## src/rtl/aeolus_sequencer.sv

```systemverilog
`default_nettype none
// ============================================================================
// Module      : aeolus_sequencer
// Description : Fetch/decode/execute sequencer driving one-hot control strobes
//               from a 4-bit opcode ROM. Optional single-step input enabled by
//               the AEOLUS_SINGLE_STEP_EN macro.
// Revision    : 1.0
// ============================================================================
module aeolus_sequencer #(
    parameter int PC_WIDTH     = 8,
    parameter bit HALT_ON_WRAP = 1'b1
) (
    input  logic                clk,
    input  logic                reset,
    input  logic                run,
    input  logic                rom_ack,
    input  logic [3:0]          instr,
    input  logic                cond_flag,
`ifdef AEOLUS_SINGLE_STEP_EN
    input  logic                step,
`endif
    output logic                rom_req,
    output logic [PC_WIDTH-1:0] pc,
    output logic [15:0]         ctrl,
    output logic                busy,
    output logic                halted,
    output logic [15:0]         instr_count
);

    typedef enum logic [2:0] {
        S_IDLE   = 3'd0,
        S_FETCH  = 3'd1,
        S_DECODE = 3'd2,
        S_EXEC   = 3'd3,
        S_HALT   = 3'd4
    } state_t;

    state_t              state_q;
    logic [PC_WIDTH-1:0] pc_q;
    logic [3:0]          ir_q;
    logic [15:0]         ctrl_q;
    logic [15:0]         count_q;
    logic                rom_req_q;
    logic                busy_q;
    logic                halted_q;

    logic [PC_WIDTH-1:0] pc_d;
    logic [15:0]         count_d;
    logic [15:0]         ctrl_d;
    logic                gate_d;
    logic                start_d;

`ifdef AEOLUS_SINGLE_STEP_EN
    logic step_q;
    // Only a fresh step edge starts an instruction; holding step high does not repeat.
    assign start_d = run | (step & ~step_q);
`else
    assign start_d = run;
`endif

    always_comb begin
        pc_d    = pc_q + PC_WIDTH'(1);
        count_d = (&count_q) ? count_q : count_q + 16'd1;
        gate_d  = ((ir_q == 4'd8) || (ir_q == 4'd9)) ? cond_flag : 1'b1;
        ctrl_d  = gate_d ? (16'h0001 << ir_q) : 16'h0000;
    end

    always_ff @(posedge clk or negedge reset) begin
        if (!reset) begin
            state_q   <= S_IDLE;
            pc_q      <= '0;
            ir_q      <= 4'd0;
            ctrl_q    <= 16'h0000;
            count_q   <= 16'h0000;
            rom_req_q <= 1'b0;
            busy_q    <= 1'b0;
            halted_q  <= 1'b0;
`ifdef AEOLUS_SINGLE_STEP_EN
            step_q    <= 1'b0;
`endif
        end else begin
`ifdef AEOLUS_SINGLE_STEP_EN
            step_q <= step;
`endif
            case (state_q)
                S_IDLE: begin
                    if (start_d) begin
                        state_q   <= S_FETCH;
                        rom_req_q <= 1'b1;
                        busy_q    <= 1'b1;
                    end
                end
                S_FETCH: begin
                    if (rom_ack) begin
                        ir_q      <= instr;
                        state_q   <= S_DECODE;
                        rom_req_q <= 1'b0;
                    end
                end
                S_DECODE: begin
                    // The conditional gate is folded straight into the strobe register.
                    ctrl_q  <= ctrl_d;
                    state_q <= S_EXEC;
                end
                S_EXEC: begin
                    ctrl_q  <= 16'h0000;
                    count_q <= count_d;
                    if ((&pc_q) && HALT_ON_WRAP) begin
                        state_q  <= S_HALT;
                        busy_q   <= 1'b0;
                        halted_q <= 1'b1;
                    end else begin
                        pc_q <= pc_d;
                        if (run) begin
                            state_q   <= S_FETCH;
                            rom_req_q <= 1'b1;
                        end else begin
                            state_q <= S_IDLE;
                            busy_q  <= 1'b0;
                        end
                    end
                end
                S_HALT: begin
                    state_q <= S_HALT;
                end
                default: begin
                    state_q   <= S_IDLE;
                    ctrl_q    <= 16'h0000;
                    rom_req_q <= 1'b0;
                    busy_q    <= 1'b0;
                    halted_q  <= 1'b0;
                end
            endcase
        end
    end

    assign rom_req     = rom_req_q;
    assign pc          = pc_q;
    assign ctrl        = ctrl_q;
    assign busy        = busy_q;
    assign halted      = halted_q;
    assign instr_count = count_q;

endmodule
`default_nettype wire

```

## config.mk

```make
export PLATFORM = ihp-sg13g2
export DESIGN_NAME = aeolus_sequencer
export DESIGN_NICKNAME = d
export VERILOG_FILES = /design/src/rtl/aeolus_sequencer.sv
export SDC_FILE = /design/constraint.sdc
export NUM_CORES = 1
export LEC_CHECK = 0
export ABC_CLOCK_PERIOD_IN_PS = 1200
export BUFFER_PORTS_ARGS = -buffer_cell sg13g2_buf_2
export CAP_MARGIN = 20
export CORE_UTILIZATION = 40
export DETAILED_ROUTE_END_ITERATION = 8
export PLACE_DENSITY = 0.66
export SLEW_MARGIN = 20
export SYNTH_ARGS = -nofsm -noshare
export SYNTH_HDL_FRONTEND = slang
export SYNTH_SLANG_ARGS = --single-unit
```

## constraint.sdc

```tcl
create_clock -name clk -period 1.2 [get_ports clk]
set_input_delay 0.06 -clock clk [delete_from_list [all_inputs] [get_ports clk]]
set_output_delay 0.06 -clock clk [all_outputs]
set_load 0.1 [all_outputs]
```

==> results.sh <==
export IMPL_powerDensity_nw_per_um2=1170
export IMPL_crit_path_start_kind="flop"
export IMPL_worstPathCellList="nand3b_1 > or3_2 > nor4_2 > mux2_1"
export IMPL_yosys_register_bits=50
export IMPL_hold_path_class="input port to flop"
export IMPL_syn_avg_cell_area_um2=18.2
export IMPL_finalSetupTns_ns=0
export IMPL_leakagePower_uw=0.330
export IMPL_fin_area_um2=5010
export IMPL_total_power_uw=5840
export IMPL_slew_violations=0
export IMPL_worst_ep_required_time_ns=1.33
export IMPL_clk_path_buf_depth=2
export IMPL_grt_usage_pct=5.58
export IMPL_final_min_clock_period_ns=1.11
export IMPL_worst_pin_slew_ns=0.348
export IMPL_setup_viol=0
export IMPL_drtIter0Drc=86
export IMPL_cts_sinks=50
export IMPL_ys_types=28
export IMPL_place_inst=293
export IMPL_row_count=26
export IMPL_min_period_over_period_pct=92.4
export IMPL_dieHeight_um=137
export IMPL_yosys_top_cells_count="dfrbpq_1 (50), nand2_1 (29), o21ai_1 (22)"
export IMPL_synth_most_common_cell="dfrbpq_1"
export IMPL_area_growth_pct=21.3
export IMPL_die_area_um2=18700
export IMPL_dp_hpwl_um=5580
export IMPL_multiInputGateArea_um2=1550
export IMPL_clkTransAtPathRegs_ns=0.05
export IMPL_clk_latency_ns=0.24
export IMPL_synth_top_cell_area_share_pct=59.3
export IMPL_finalNonFillerCells=316
export IMPL_remaining_drc_errors=0
export IMPL_netlist_instances=227
export IMPL_ir_worst_vdd_uv=13100
export IMPL_nNetsFinal=320
export IMPL_num_fill_cells=593
export IMPL_wl_um=7350
export IMPL_regArea_um2=2490
export IMPL_die_x_um=137
export IMPL_cp_slowest_cell="or3_2"
export IMPL_synth_area_leaders="dfrbpq_1 (59%), nand2_1 (5.1%), o21ai_1 (4.8%), a21oi_1 (4.4%), nor2_1 (2.8%)"
export IMPL_portBuffers=51
export IMPL_grt_pass1_wl_um=11300
export IMPL_timing_fmax_mhz=902
export IMPL_synth_nets=236
export IMPL_drive_gt1_share_pct=27.8
export IMPL_seq_area_frac_synth_pct=59.3
export IMPL_rsz0062_at_grt="false"
export IMPL_cts_buffers=9
export IMPL_ys_warn_count=1
export IMPL_critical_path_top_delay_family="simple AND/OR/NAND/NOR gates"
export IMPL_core_area_um2=9950
export IMPL_cts_tree="done"
export IMPL_fanout_violations=0
export IMPL_crit_path_max_incr_delay_ns=0.25
export IMPL_vias_per_cell=5.77
export IMPL_start_util_pct=41.5
export IMPL_grt_overflow_total=0
export IMPL_root_buffer="buf_4"
export IMPL_syn_cell_area_um2=4130
export IMPL_antenna_found_initial=0
export IMPL_skew_ns=0.00503
export IMPL_placed_area_um2=4740
export IMPL_dominantRegCellSynth="dfrbpq_1"
export IMPL_hold_viol_final=0
export IMPL_crit_arrival_ns=1.23
export IMPL_diodes=0
export IMPL_n_tap_cell=0
export IMPL_yosysTopAreaCell="dfrbpq_1"
export IMPL_wl_per_cell_um=23.3
export IMPL_pin_count=52
export IMPL_drtAntennaViolNets=0
export IMPL_endpoint_kind="flop"
export IMPL_crit_path_max_fanout=5
export IMPL_status="completed"
export IMPL_cap_violations=0
export IMPL_grt_pass1_vias=1899
export IMPL_place_gp_congestion=0.500
export IMPL_criticalPathCategory="flop to flop"
export IMPL_dr_total_vias=1824
export IMPL_critPathBufInv=0
export IMPL_htree_levels=3
export IMPL_first_pass_iters=4
export IMPL_grt_max_degree=9
export IMPL_slew_headroom_pct=86.1
==> cell type report <==
class	count	share of cell area, %
clock inverter	6	0.652
sequential	50	49.7
timing repair buffer	81	14.7
inverter	12	1.30
multi-input combinational	157	30.9
clock buffer	10	2.75
==> final timing paths <==
path	start	end	slack [ns]	depth (start not counted)
worst max-delay path	state_q[2]	instr_count[14]	0.09	4
worst min-delay path	run	rom_req	0.04	3
worst max register to register	state_q[2]	instr_count[14]	0.09	4
worst min register to register	ctrl[11]	ctrl[11]	0.29	2
max in group asynchronous	reset	ctrl[6]	0.73	3
min in group asynchronous	reset	pc[7]	0.08	1
==> through the flow <==
step / hold slack (ns) / utilization (%) / setup WS, ns
after global routing: 0.0283 / 50.3 / 0.00564
final: 0.0429 / 50.3 / 0.0911
after global placement: 0.232 / 47.7 / 0.0600
after CTS: 0.000712 / 49.7 / 0.0260
after floorplan: 0.156 / - / 0.00986
after detailed placement: 0.237 / 47.7 / 0.0546
==> cell families after synthesis <==
kind of cell              count (synthesis)  synth area share [%]
and+or+nand+nor                          94                  20.5
DFF                                      50                  59.3
AOI/OAI and AO/OA                        47                  10.7
buffers and inverters                    20                  3.25
xor gates and xnor gates                 10                  3.52
muxes                                     6                  2.64
==> metal layers <==
| metal | track usage [%] | vias up | wire length, µm |
|---|---|---|---|
| Metal5 | 0 | - | 0 |
| Metal4 | 0 | 0 | 60 |
| Metal3 | 9.28 | 17 | 3370 |
| Metal2 | 13.5 | 814 | 3920 |
| Metal1 | - | 993 | - |
==> worst min-delay path, cell delays in order <==
cell,delay (ns)
buf_2,0.08
nand2b_1,0.05
o21ai_1,0.06
==> power breakdown <==
part | switching (µW) | internal (µW) | total (µW)
combinational | 1610 | 469 | 2080
clock | 369 | 301 | 670
sequential | 234 | 2860 | 3090
total | 2210 | 3630 | 5840
==> cells in the final DEF, fill, tap and decap left out, drive strengths merged <==
master | synthesis | routed
a21o | 4 | 4
a21oi | 20 | 20
a22oi | 1 | 1
and2 | 5 | 5
and3 | 1 | 1
and4 | 2 | 2
buf | 8 | 87
dfrbpq | 50 | 50
dlygate4sd3 | 0 | 4
inv | 12 | 18
mux2 | 6 | 6
nand2 | 29 | 29
nand2b | 6 | 6
nand3 | 4 | 4
nand3b | 1 | 1
nand4 | 10 | 10
nor2 | 16 | 16
nor2b | 3 | 3
nor3 | 6 | 6
nor4 | 6 | 6
o21ai | 22 | 22
or2 | 4 | 4
or3 | 1 | 1
xnor2 | 6 | 6
xor2 | 4 | 4
==> state kept, by name, summed over array words and instances, names as in the netlist <==
signal,flops
state_q,3
pc,8
instr_count,16
ir_q,4
busy,1
rom_req,1
ctrl,16
halted,1
==> timing repair <==
item / in CTS / in global routing
endpoints found under the hold margin: 2 / 2
setup buffers: 0 / 3
hold buffers: 2 / 2
endpoints found under the setup margin: 0 / 4
resized for setup: 0 / 1
No activity file was read; power rests on OpenSTA's default activity.
